File: config.mk
export PLATFORM = ihp-sg13g2
export DESIGN_NAME = ili934x_spi_wr
export DESIGN_NICKNAME = d
export VERILOG_FILES = /design/src/rtl/ili934x_pkg.sv /design/src/rtl/ili934x_sck_tick.sv /design/src/rtl/ili934x_spi_wr.sv
export SDC_FILE = /design/constraint.sdc
export NUM_CORES = 1
export LEC_CHECK = 0
export ABC_CLOCK_PERIOD_IN_PS = 2200
export BUFFER_PORTS_ARGS = -buffer_cell sg13g2_buf_1
export CAP_MARGIN = 15
export CORE_ASPECT_RATIO = 2
export CORE_MARGIN = 35
export CORE_UTILIZATION = 35
export CTS_CLUSTER_SIZE = 6
export DETAILED_ROUTE_END_ITERATION = 7
export MAX_ROUTING_LAYER = Metal4
export PLACE_DENSITY = 0.51
export SYNTH_ARGS = -nofsm -noshare
export SYNTH_HDL_FRONTEND = slang
export SYNTH_SLANG_ARGS = --single-unit
File: constraint.sdc
create_clock -name clk -period 2.2 [get_ports clk]
set_input_delay 0.22 -clock clk [delete_from_list [all_inputs] [get_ports clk]]
set_output_delay 0.22 -clock clk [all_outputs]
set_load 0.1 [all_outputs]
File: src/rtl/ili934x_pkg.sv
// ili934x_pkg: shared types for the ILI934x command/data write path.
//   wr_item_t : one byte destined for the panel, tagged command or data.
//   spi_st_e  : states of the SPI serialiser.
//   SPI_CPOL / SPI_CPHA : SPI mode implemented by the serialiser (mode 0).
package ili934x_pkg;

   typedef struct packed {
      logic       is_cmd;
      logic [7:0] data;
   } wr_item_t;

   typedef enum logic [1:0] {
      S_IDLE,
      S_LOW,
      S_HIGH,
      S_GAP
   } spi_st_e;

   localparam int SPI_CPOL = 0;
   localparam int SPI_CPHA = 0;

endpackage

File: src/rtl/ili934x_sck_tick.sv
// ili934x_sck_tick: SCK half-period timer.
//   clk  : system clock
//   rst  : synchronous active-high reset
//   run  : count while high; counter held at zero while low
//   tick : one-cycle pulse on the last cycle of every SCK_HALF-cycle half period
module ili934x_sck_tick
   import ili934x_pkg::*;
#(
   parameter int unsigned SCK_HALF = 2
) (
   input  logic clk,
   input  logic rst,
   input  logic run,
   output logic tick
);

   localparam int unsigned HW = $clog2(SCK_HALF + 1);

   logic [HW-1:0] half_cnt;

   assign tick = run && (half_cnt == HW'(SCK_HALF - 1));

   always_ff @(posedge clk) begin
      if (rst || !run || tick) begin
         half_cnt <= '0;
      end else begin
         half_cnt <= half_cnt + HW'(1);
      end
   end

endmodule

File: src/rtl/ili934x_spi_wr.sv
// ili934x_spi_wr: serialises ILI934x command/data bytes onto the 4-wire SPI bus
// (mode 0, MSB first) with a one-item input buffer and CS held low across
// back-to-back bytes.
//   clk, rst   : system clock, synchronous active-high reset
//   item_valid : upstream item available
//   item       : {is_cmd, data}
//   item_ready : buffer empty; item taken when item_valid && item_ready
//   busy       : buffer full or transfer/CS-hold in progress
//   lcd_cs_n   : chip select, active low
//   lcd_dc     : 0 = command, 1 = data
//   lcd_sck    : serial clock, idle low
//   lcd_mosi   : serial data
module ili934x_spi_wr
   import ili934x_pkg::*;
#(
   parameter int unsigned SCK_HALF = 2,
   parameter int unsigned CS_HOLD  = 4
) (
   input  logic     clk,
   input  logic     rst,
   input  logic     item_valid,
   input  wr_item_t item,
   output logic     item_ready,
   output logic     busy,
   output logic     lcd_cs_n,
   output logic     lcd_dc,
   output logic     lcd_sck,
   output logic     lcd_mosi
);

   localparam int unsigned GW = $clog2(CS_HOLD + 1);

   if (SCK_HALF < 1 || CS_HOLD < 1 || SPI_CPOL != 0 || SPI_CPHA != 0) begin : g_bad_cfg
      $error("ili934x_spi_wr: unsupported configuration");
   end

   spi_st_e       st, st_nx;
   logic          full, full_nx;
   wr_item_t      hold_q, hold_nx;
   logic [7:0]    shreg, shreg_nx;
   logic [2:0]    bit_cnt, bit_nx;
   logic [GW-1:0] gap_cnt, gap_nx;
   logic          cs_q, cs_nx;
   logic          sck_q, sck_nx;
   logic          mosi_q, mosi_nx;
   logic          dc_q, dc_nx;
   logic          accept, load, run, tick;

   assign run = (st == S_LOW) || (st == S_HIGH);

   ili934x_sck_tick #(.SCK_HALF(SCK_HALF)) u_tick (
      .clk  (clk),
      .rst  (rst),
      .run  (run),
      .tick (tick)
   );

   always_comb begin
      st_nx    = st;
      hold_nx  = hold_q;
      shreg_nx = shreg;
      bit_nx   = bit_cnt;
      gap_nx   = gap_cnt;
      cs_nx    = cs_q;
      sck_nx   = sck_q;
      mosi_nx  = mosi_q;
      dc_nx    = dc_q;
      load     = 1'b0;
      accept   = item_valid && !full;

      unique case (st)
         S_IDLE: begin
            cs_nx  = 1'b1;
            sck_nx = 1'b0;
            load   = full;
         end
         S_LOW: begin
            if (tick) begin
               sck_nx = 1'b1;
               st_nx  = S_HIGH;
            end
         end
         S_HIGH: begin
            if (tick) begin
               sck_nx = 1'b0;
               if (bit_cnt != 3'd0) begin
                  shreg_nx = {shreg[6:0], 1'b0};
                  mosi_nx  = shreg[6];
                  bit_nx   = bit_cnt - 3'd1;
                  st_nx    = S_LOW;
               end else begin
                  gap_nx = '0;
                  st_nx  = S_GAP;
               end
            end
         end
         S_GAP: begin
            sck_nx = 1'b0;
            if (full) begin
               load = 1'b1;
            end else if (gap_cnt == GW'(CS_HOLD - 1)) begin
               cs_nx = 1'b1;
               st_nx = S_IDLE;
            end else begin
               gap_nx = gap_cnt + GW'(1);
            end
         end
         default: st_nx = S_IDLE;
      endcase

      // Shared by IDLE and GAP so a queued byte starts identically either way;
      // from GAP, CS is already low and simply stays low.
      if (load) begin
         shreg_nx = hold_q.data;
         mosi_nx  = hold_q.data[7];
         dc_nx    = ~hold_q.is_cmd;
         cs_nx    = 1'b0;
         sck_nx   = 1'b0;
         bit_nx   = 3'd7;
         st_nx    = S_LOW;
      end

      if (accept) begin
         hold_nx = item;
      end
      full_nx = accept || (full && !load);
   end

   always_ff @(posedge clk) begin
      if (rst) begin
         st      <= S_IDLE;
         full    <= 1'b0;
         hold_q  <= '0;
         shreg   <= '0;
         bit_cnt <= '0;
         gap_cnt <= '0;
         cs_q    <= 1'b1;
         sck_q   <= 1'b0;
         mosi_q  <= 1'b0;
         dc_q    <= 1'b0;
      end else begin
         st      <= st_nx;
         full    <= full_nx;
         hold_q  <= hold_nx;
         shreg   <= shreg_nx;
         bit_cnt <= bit_nx;
         gap_cnt <= gap_nx;
         cs_q    <= cs_nx;
         sck_q   <= sck_nx;
         mosi_q  <= mosi_nx;
         dc_q    <= dc_nx;
      end
   end

   assign item_ready = !full;
   assign busy       = full || (st != S_IDLE);
   assign lcd_cs_n   = cs_q;
   assign lcd_sck    = sck_q;
   assign lcd_mosi   = mosi_q;
   assign lcd_dc     = dc_q;

endmodule

==> results of run 1 <==
[logic make-up (layout without fill, tap and decap cells)]
logic type,count (synthesis),count (layout),synth area share (%)
simple gates,60,60,18.32
compound gates,48,48,15.95
flops,31,31,53.41
buf+inv,19,50,6.573
mux,7,7,4.467
xor+xnor,2,2,1.021
other cells,1,31,0.2553
[synth_stat cells, drive strengths merged]
cell | instances | area (um2)
o21ai | 12 | 108.9
dfrbpq | 31 | 1519
a21o | 2 | 25.40
and2 | 4 | 36.29
inv | 12 | 65.32
xnor2 | 2 | 29.03
nor2b | 3 | 27.22
a21oi | 32 | 290.3
tiehi | 1 | 7.258
nand3 | 5 | 45.36
nand2 | 28 | 206.8
nand4 | 1 | 10.89
nor3 | 4 | 43.55
buf | 7 | 121.6
mux2 | 7 | 127.0
or3 | 1 | 12.70
a221oi | 2 | 29.03
nor4 | 4 | 43.55
or2 | 1 | 9.072
nor2 | 4 | 29.03
nand2b | 5 | 56.25
[state kept, by name, summed over array words and instances, names as in the netlist]
register         flops
bit_cnt              3
lcd_cs_n             1
shreg                7
lcd_dc               1
lcd_mosi             1
hold_q               9
gap_cnt              3
lcd_sck              1
u_tick.half_cnt      2
st                   2
full                 1
[worst register-to-register path, stage delays in order (launching register included)]
cell	delay, ns
dfrbpq_1	0.28
xnor2_1	0.23
nand2_2	0.13
buf_1	0.17
buf_1	0.18
o21ai_1	0.18
a21oi_1	0.07
[metrics by stage]
step           utilization, %  std cells
3_3_place_gp            41.00        219
5_1_grt                 42.78        229
3_5_place_dp            41.00        219
6_report                42.78        229
2_1_floorplan               -        198
4_1_cts                 42.78        229
[metal layers]
layer | vias up | share of wire, % | routed length, um | track usage (%)
Metal5 | - | 0 | 0 | -
Metal4 | 0 | 1.5 | 79 | 0
Metal3 | 17 | 37 | 1992 | 4.097
Metal2 | 566 | 62 | 3320 | 8.496
Metal1 | 696 | - | - | -
[worst paths after layout]
| kind | slack, ns | startpoint | to | cells past startpoint |
|---|---|---|---|---|
| hold / removal | 0.16 | item[3] | hold_q[3]$_SDFFE_PP0P_ | 3 |
| hold reg to reg | 0.28 | u_tick.half_cnt[1]$_SDFF_PP0_ | u_tick.half_cnt[1]$_SDFF_PP0_ | 1 |
| setup / recovery | 0.85 | st[1]$_SDFFE_PP0P_ | shreg[5]$_SDFFE_PP0P_ | 6 |
| setup reg to reg | 0.85 | st[1]$_SDFFE_PP0P_ | shreg[5]$_SDFFE_PP0P_ | 6 |
[power by group]
group / internal, uW / switching, uW
sequential: 811 / 15.7
clock: 150 / 133
combinational: 43.0 / 108
[cell type report]
cell class,instances,area share [%]
Timing Repair Buffer,28,6.198
Tie cell,31,6.862
Clock inverter,1,0.1660
Clock buffer,9,3.985
Sequential cell,31,46.32
Inverter,12,1.992
Multi-Input combinational cell,117,34.48
==> results.md, run 1 <==
- Sequential element share of the synthesized area: 53.41%
- Crit-path most repeated cell: buf_1
- CORE AREA: 0.007664 mm2
- Max Root-Sink Buffers: 2
- DR vias/cell: 5.585
- Core Rows: 32
- Kind of cell adding the most delay to the critical path: buffers and inverters
- Detailed Routing Iterations Pass 1: 4
- Largest net degree at the start of global routing: 9
- Die Ht: 197.5 um
- Post-DRT Antenna Nets: 0
- Number of clock sinks: 31
- Tot GR Track Use: 4.190%
- Area of the multi-input gates: 0.001130 mm2
- Clock latency on the worst-skew pair: 0.22 ns
- Final GP Congestion: 0.5784
- Commonest cells after routing, fill and taps aside: a21oi_1, dfrbpq_1, tiehi
- Max-fanout violation count: 0
- WHS: 0.1614 ns
- Critical Path AT: 1.45 ns
- Critical Path RT: 2.30 ns
- Buf/Inv on CP: 2
- TritonCTS clock tree: done
- Cts hold-fix bufs: 0
- Initial Utilization: 37.10%
- Cell area after synthesis: 0.002843 mm2
- # Taps: 0
- Via count: 1279
- Fillers: 493
- Seq cells post-synth: 31
- Synth Instances: 168
- Commonest non-fill, non-tap cell in the layout: a21oi_1
- Worst path slowest cell: dfrbpq_1
- Worst slack, placed: 0.8558 ns
- Clock slew at the register clock pins of the worst setup and hold paths: 0.04 ns
- I/O Pins: 18
- Pins Over Slew Limit: 0
- Relative slew slack: 82.76%
- Detailed placement HPWL: 4272 um
- Fin worst setup slack: 0.8453 ns
- Final setup viols: 0
- Tmin final: 1.355 ns
- Critical Path Fanout Max: 8
- Final Cell Area: 0.003279 mm2
- Area Overhead vs Synth: 15.32%
- Worst Setup Start Kind: register
- Worst vdd rail ir drop: 0.001673 V
- Remaining routing DRC violations: 0
- Slew @ Worst Pin: 0.4324 ns
- Nets: 242
- Wire per inst: 23.55 um
- Die X-Extent: 133.7 um
- Share of cells above drive strength 1: 5.677%
- Setup TNS: 0 ns
- Root buffer selected by CTS: buf_4
- Fin. Hold Viols: 0
- Antenna violations before repair: 0
- Post-synthesis average cell area: 16.92 um2
- Post-Route WL: 5392 um
- Die Area: 0.02641 mm2
- Register area: 0.001519 mm2
- Worst-path cell chain: xnor2_1 -> nand2_2 -> buf_1 -> buf_1 -> o21ai_1 -> a21oi_1
- Design Power: 1261 uW
- Critical Path End Type: register
- Max H-tree Level: 3
- Worst clock skew: 0.005338 ns
- PD cells: 384.8 mW/mm2
- I/O Buffers: 17
- Number of global-route vias before repair: 1331
- Hold Path Class: in2reg
- Fin crit share: 61.58%
- Status: complete, no violations
- Global-route wire length before repair: 8481 um
- Resize count post-CTS: 0
- Ys Warns: 1
- Final antenna diode count: 0
- Netlist cell types: 28
- Max-cap violation count: 0
- Worst setup path category: reg2reg
- Placed inst area: 0.003143 mm2
- Inserted Clock Buffers: 9
- RSZ-0062 raised after global routing: no
- P_leak: 0.2809 uW
- Postcts setup bufs: 0
- Largest stage delay, worst path: 0.28 ns
- Starting DRT DRC Count: 44
- Peak Freq: 738.2 MHz
- Grt ovf: 0
Power figures use the tool's default switching activity.
==> run 2: changes to the inputs <==
- ABC_CLOCK_PERIOD_IN_PS: 2200 -> 1250
- clock period: 2.2 -> 1.25 ns (I/O delays scaled with it)
==> results.md, run 2 (synthesis results as in run 1) <==
- Status: complete, no violations
- Max FFs per register: 9 (unchanged)
- Postcts setup bufs: 0 (unchanged)
- Hold depth: 3 (unchanged)
- I/O Pins: 18 (unchanged)
- Starting DRT DRC Count: 58 (+32%)
- Final setup viols: 0 (unchanged)
- Max H-tree Level: 3 (unchanged)
- Tot GR Track Use: 3.945% (-0.24 points)
- Worst-case reg-to-reg path depth: 5 (-1)
- Setup TNS: 0 ns (unchanged)
- Max-fanout violation count: 0 (unchanged)
- Final GP Congestion: 0.5810 (+0.45%)
- Psw: 444.6 uW (+73%)
- Grt ovf: 0 (unchanged)
- Critical Path End Type: output port
- Pins Over Slew Limit: 0 (unchanged)
- Max-cap violation count: 0 (unchanged)
- Seq pwr share: 65.6% (about the same)
- Core Rows: 32 (unchanged)
- Relative slew slack: 83.00% (+0.25 points)
- Worst slack, placed: 0.1367 ns (-0.7191 ns)
- Fin. Hold Viols: 0 (unchanged)
- Slew @ Worst Pin: 0.4262 ns (-0.006154 ns)
- I/O Buffers: 17 (unchanged)
- Area of the multi-input gates: 0.001130 mm2 (unchanged)
- Nets: 245 (+1.2%)
- Fillers: 507 (+2.8%)
- Global-route wire length before repair: 8172 um (-3.6%)
- Register area: 0.001519 mm2 (unchanged)
- RR Endpoint: shreg[5]$_SDFFE_PP0P_
- Hold EP: hold_q[1]$_SDFFE_PP0P_
- Die X-Extent: 133.7 um (unchanged)
- Via count: 1241 (-3.0%)
- Root buffer selected by CTS: buf_4
- Worst vdd rail ir drop: 0.004240 V (+150%)
- Share of cells above drive strength 1: 6.897% (+1.2 points)
- Clock latency on the worst-skew pair: 0.22 ns (about the same)
- R2R setup slack: 0.15 ns (-0.70 ns)
- Max Root-Sink Buffers: 2 (unchanged)
- Wire per inst: 21.49 um (-8.7%)
- Die Ht: 197.5 um (unchanged)
- PD cells: 670.7 mW/mm2 (+74%)
- # Taps: 0 (unchanged)
- Critical Path RT: 1.12 ns (-1.18 ns)
- Worst Setup Start Kind: register
- Post-Layout Cell Count: 232 (+1.3%)
- WHS: 0.06922 ns (-0.09217 ns)
- TritonCTS clock tree: done
- DR vias/cell: 5.349 (-4.2%)
- Cts hold-fix bufs: 0 (unchanged)
- Number of global-route vias before repair: 1315 (-1.2%)
- Regs by FF count: hold_q (9), shreg (7)
- Final antenna diode count: 0 (unchanged)
- Post-Route WL: 4986 um (-7.5%)
- Clock slew at the register clock pins of the worst setup and hold paths: 0.04 ns (about the same)
- HP Start: item[1]
- Reg2reg start: bit_cnt[0]$_SDFFE_PP0P_
- Hold Path Class: in2reg
- Die Area: 0.02641 mm2 (unchanged)
- Fin worst setup slack: 0.1285 ns (-0.7168 ns)
- Biggest register: hold_q
- Critical Path Fanout Max: 8 (unchanged)
- Commonest cells after routing, fill and taps aside: a21oi_1, dfrbpq_1, tiehi
- Resize count post-CTS: 0 (unchanged)
- Switching Fraction: 20.05% (-0.32 points)
- Largest net degree at the start of global routing: 9 (unchanged)
- Commonest non-fill, non-tap cell in the layout: a21oi_1
- Dpl cells: 222 (+1.4%)
- Area Overhead vs Synth: 16.27%
- CORE AREA: 0.007664 mm2 (unchanged)
- P_int: 1772 uW (+76%)
- Worst setup path category: reg2out
- Critical Path AT: 1.00 ns (-0.45 ns)
- Clock share of power: 22.4% (about the same)
- Detailed Routing Iterations Pass 1: 4 (unchanged)
- Power share of the combinational group: 12.0% (about the same)
- RSZ-0062 raised after global routing: no
- Antenna violations before repair: 0 (unchanged)
- Design Power: 2217 uW (+76%)
- Inserted Clock Buffers: 9 (unchanged)
- P_leak: 0.2747 uW (-2.2%)
- Initial Utilization: 37.10% (unchanged)
- Worst clock skew: 0.003062 ns (-0.002276 ns)
- Remaining routing DRC violations: 0 (unchanged)
- Peak Freq: 891.7 MHz
- Fin crit share: 89.72%
- Tmin final: 1.121 ns
- Detailed placement HPWL: 3975 um (-6.9%)
- Number of clock sinks: 31 (unchanged)
- Post-DRT Antenna Nets: 0 (unchanged)
## run 2: cell count changes in the layout (fill, tap and decap cells not counted)
| cell | previous run | this run |
|---|---|---|
| buf_2 | 0 | 3 |
## run 2: per-stage QoR
step | instance area [um2] | utilization [%]
4_1_cts | 3306 | 43.13
3_5_place_dp | 3170 | 41.36
6_report | 3306 | 43.13
2_1_floorplan | 3061 | -
5_1_grt | 3306 | 43.13
3_3_place_gp | 3170 | 41.36
## run 2: worst max path at each step
| stage | end | slack (ns) | from |
|---|---|---|---|
| 3_3_place_gp | shreg[1]$_SDFFE_PP0P_ | 0.17 | bit_cnt[0]$_SDFFE_PP0P_ |
| 5_1_grt | busy | 0.004 | st[1]$_SDFFE_PP0P_ |
| 4_1_cts | busy | 0.11 | st[1]$_SDFFE_PP0P_ |
| 6_report | busy | 0.13 | st[1]$_SDFFE_PP0P_ |
| 3_5_place_dp | shreg[5]$_SDFFE_PP0P_ | 0.14 | bit_cnt[0]$_SDFFE_PP0P_ |
| 2_1_floorplan | hold_q[6]$_SDFFE_PP0P_ | 0.09 | full$_SDFF_PP0_ |
## run 2: critical path: stages, from the launching register on
cell      delay (ns)
dfrbpq_1        0.22
buf_1           0.14
inv_1           0.14
nand2_1         0.06
buf_2           0.22
## run 2: final cells by class
cell class              count  area share (%)
clock buffers               9           3.952
clock inverters             1          0.1647
inverters                  12           1.976
multi-input cells         117           34.19
flip-flops and latches     31           45.94
tie cells                  31           6.806
repair buffers             31           6.970
## run 2: power groups by stage
stage / clock network (uW) / registers (uW) / logic, uW
final: 497 / 1450 / 265
after global placement: 0 / 1470 / 267
after CTS: 518 / 1450 / 269
after global routing: 550 / 1460 / 299
after detailed placement: 0 / 1470 / 268
after floorplan: 0 / 1490 / 187
## run 2: metal layers
layer	wire length [um]	vias up	global-route usage, %
Metal1	-	698	-
Metal4	82	0	0
Metal5	0	-	-
Metal3	1921	16	4.084
Metal2	2982	527	7.717
==> run 3: changes to the inputs <==
- CORE_UTILIZATION: 35 -> 34
- GPL_TIMING_DRIVEN: not set -> 0
- PLACE_DENSITY: 0.51 -> 0.5
==> results.md, run 3 (synthesis results as in run 1) <==
- Status: complete, no violations
- Tmin final: 1.176 ns (+0.05428 ns)
- Root buffer selected by CTS: buf_4
- Max FFs per register: 9 (unchanged)
- Worst path slowest cell: dfrbpq_2
- Via count: 1287 (+3.7%)
- Die Area: 0.02684 mm2 (+1.6%)
- Post-DRT Antenna Nets: 0 (unchanged)
- Worst vdd rail ir drop: 0.003138 V (-26%)
- R2R setup slack: 0.07 ns (-0.08 ns)
- P_leak: 0.2978 uW (+8.4%)
- Worst slack, placed: -0.2709 ns (-0.4077 ns)
- Global-route wire length before repair: 8748 um (+7.0%)
- Grt ovf: 0 (unchanged)
- Kind of cell adding the most delay to the critical path: buffers and inverters
- Final setup viols: 0 (unchanged)
- Fillers: 511 (+0.79%)
- WL Metal2: 3177 um (+6.5%)
- Commonest non-fill, non-tap cell in the layout: a21oi_1
- Nets: 250 (+2.0%)
- Pins Over Slew Limit: 0 (unchanged)
- DR vias/cell: 5.430 (+1.5%)
- Clock latency on the worst-skew pair: 0.22 ns (about the same)
- PD cells: 657.5 mW/mm2 (-2.0%)
- Post-Route WL: 5432 um (+8.9%)
- Die Ht: 199.3 um (+0.94%)
- Critical Path End Type: register
- I/O Buffers: 17 (unchanged)
- Hold Path Class: in2reg
- Max H-tree Level: 3 (unchanged)
- Starting DRT DRC Count: 62 (+6.9%)
- Clock slew at the register clock pins of the worst setup and hold paths: 0.04 ns (about the same)
- Crit-path most repeated cell: buf_4
- Final antenna diode count: 0 (unchanged)
- Core Rows: 33 (+3.1%)
- Detailed Routing Iterations Pass 1: 4 (unchanged)
- # Taps: 0 (unchanged)
- Relative slew slack: 82.98% (about the same)
- Final GP Congestion: 0.5981 (+2.9%)
- Metal3 WL: 2110 um (+9.8%)
- Largest net degree at the start of global routing: 9 (unchanged)
- I/O Pins: 18 (unchanged)
- Largest stage delay, worst path: 0.20 ns (-0.02 ns)
- Worst setup path category: reg2reg
- RSZ-0062 raised after global routing: no
- Antenna violations before repair: 0 (unchanged)
- Max-fanout violation count: 0 (unchanged)
- Fin. Hold Viols: 0 (unchanged)
- Fin crit share: 94.06% (+4.3 points)
- Die X-Extent: 134.7 um (+0.70%)
- Detailed placement HPWL: 4307 um (+8.4%)
- Critical Path AT: 1.28 ns (+0.28 ns)
- Wire per inst: 22.92 um (+6.6%)
- Regs by FF count: hold_q (9), shreg (7)
- Critical Path Fanout Max: 8 (unchanged)
- Buf/Inv on CP: 5 (+2)
- WHS: 0.06288 ns (-0.006337 ns)
- Worst-path cell chain: buf_16 -> buf_2 -> xnor2_1 -> nand2_2 -> buf_4 -> buf_4 -> buf_4 -> o21ai_1 -> a21oi_1
- Share of cells above drive strength 1: 10.97% (+4.1 points)
- Biggest register: hold_q
- Worst Setup Start Kind: register
- Finished Core Util: 42.79% (-0.35 points)
- Critical Path RT: 1.35 ns (+0.23 ns)
- Metal4 Routed Length: 144 um (+76%)
- Worst clock skew: 0.003141 ns (+0.00007966 ns)
- Number of global-route vias before repair: 1380 (+4.9%)
- Max-cap violation count: 0 (unchanged)
- Slew @ Worst Pin: 0.4267 ns (+0.0005233 ns)
- Commonest cells after routing, fill and taps aside: a21oi_1, tiehi, dfrbpq_1
- CORE AREA: 0.008023 mm2 (+4.7%)
- Max Root-Sink Buffers: 2 (unchanged)
- Fin worst setup slack: 0.07426 ns (-0.05428 ns)
- Tot GR Track Use: 4.341% (+0.40 points)
- TritonCTS clock tree: done
- Area Overhead vs Synth: 20.74%
- Peak Freq: 850.5 MHz (-4.6%)
- Inserted Clock Buffers: 9 (unchanged)
- Number of clock sinks: 31 (unchanged)
- Remaining routing DRC violations: 0 (unchanged)
- Initial Utilization: 35.44% (-1.7 points)
## run 3: cell type report
cell class              count  area, um2  area share, %
inverters                  12      65.32          1.903
multi-input cells         117       1130          32.93
plain buffers               7      121.6          3.541
repair buffers             29      234.1          6.818
tie cells                  31      225.0          6.554
flip-flops and latches     31       1520          44.29
clock buffers               9      130.6          3.806
clock inverters             1      5.443         0.1586
## run 3: per-stage QoR
| step | total power [uW] | instance area, um2 | std cells | TNS, ns |
|---|---|---|---|---|
| floorplan | 1681 | 3061 | 198 | 0 |
| global placement | 1743 | 3184 | 215 | 0 |
| CTS | 2283 | 3426 | 237 | 0 |
| finish | 2257 | 3433 | 237 | 0 |
| global route | 2362 | 3433 | 237 | 0 |
| detailed placement | 1760 | 3257 | 225 | -1.563 |
## run 3: repair_timing
action                     in CTS  in global routing
pin swaps                       1                  1
setup buffers                   2                  0
cloned                          0                  0
gates resized for setup         8                  2
hold endpoints to repair        0                  0
hold buffers                    0                  0
setup endpoints to repair      13                  3
## run 3: layer usage
| metal | up-vias | global-route usage [%] | share of wire, % |
|---|---|---|---|
| Metal1 | 709 | - | - |
| Metal2 | 546 | 8.489 | 58 |
| Metal3 | 32 | 4.414 | 39 |
| Metal4 | 0 | 0.1017 | 2.7 |
| Metal5 | - | - | 0 |
## run 3: worst paths after layout
check / start / endpoint / cells after the start
worst max-delay path: st[0]$_SDFFE_PP0P_ / shreg[2]$_SDFFE_PP0P_ / 9
worst min-delay path: item[8] / hold_q[8]$_SDFFE_PP0P_ / 3
worst max register to register: st[0]$_SDFFE_PP0P_ / shreg[2]$_SDFFE_PP0P_ / 9
worst min register to register: u_tick.half_cnt[1]$_SDFF_PP0_ / u_tick.half_cnt[1]$_SDFF_PP0_ / 1
## run 3: where the power goes
group | internal (uW) | total, uW | switching (uW)
registers | 1430 | 1450 | 24.3
clock network | 265 | 502 | 236
logic | 105 | 304 | 198
## run 3: worst min-delay path, cell delays in order
cell,delay [ns]
buf_1,0.05
nand2_1,0.03
a21oi_1,0.04
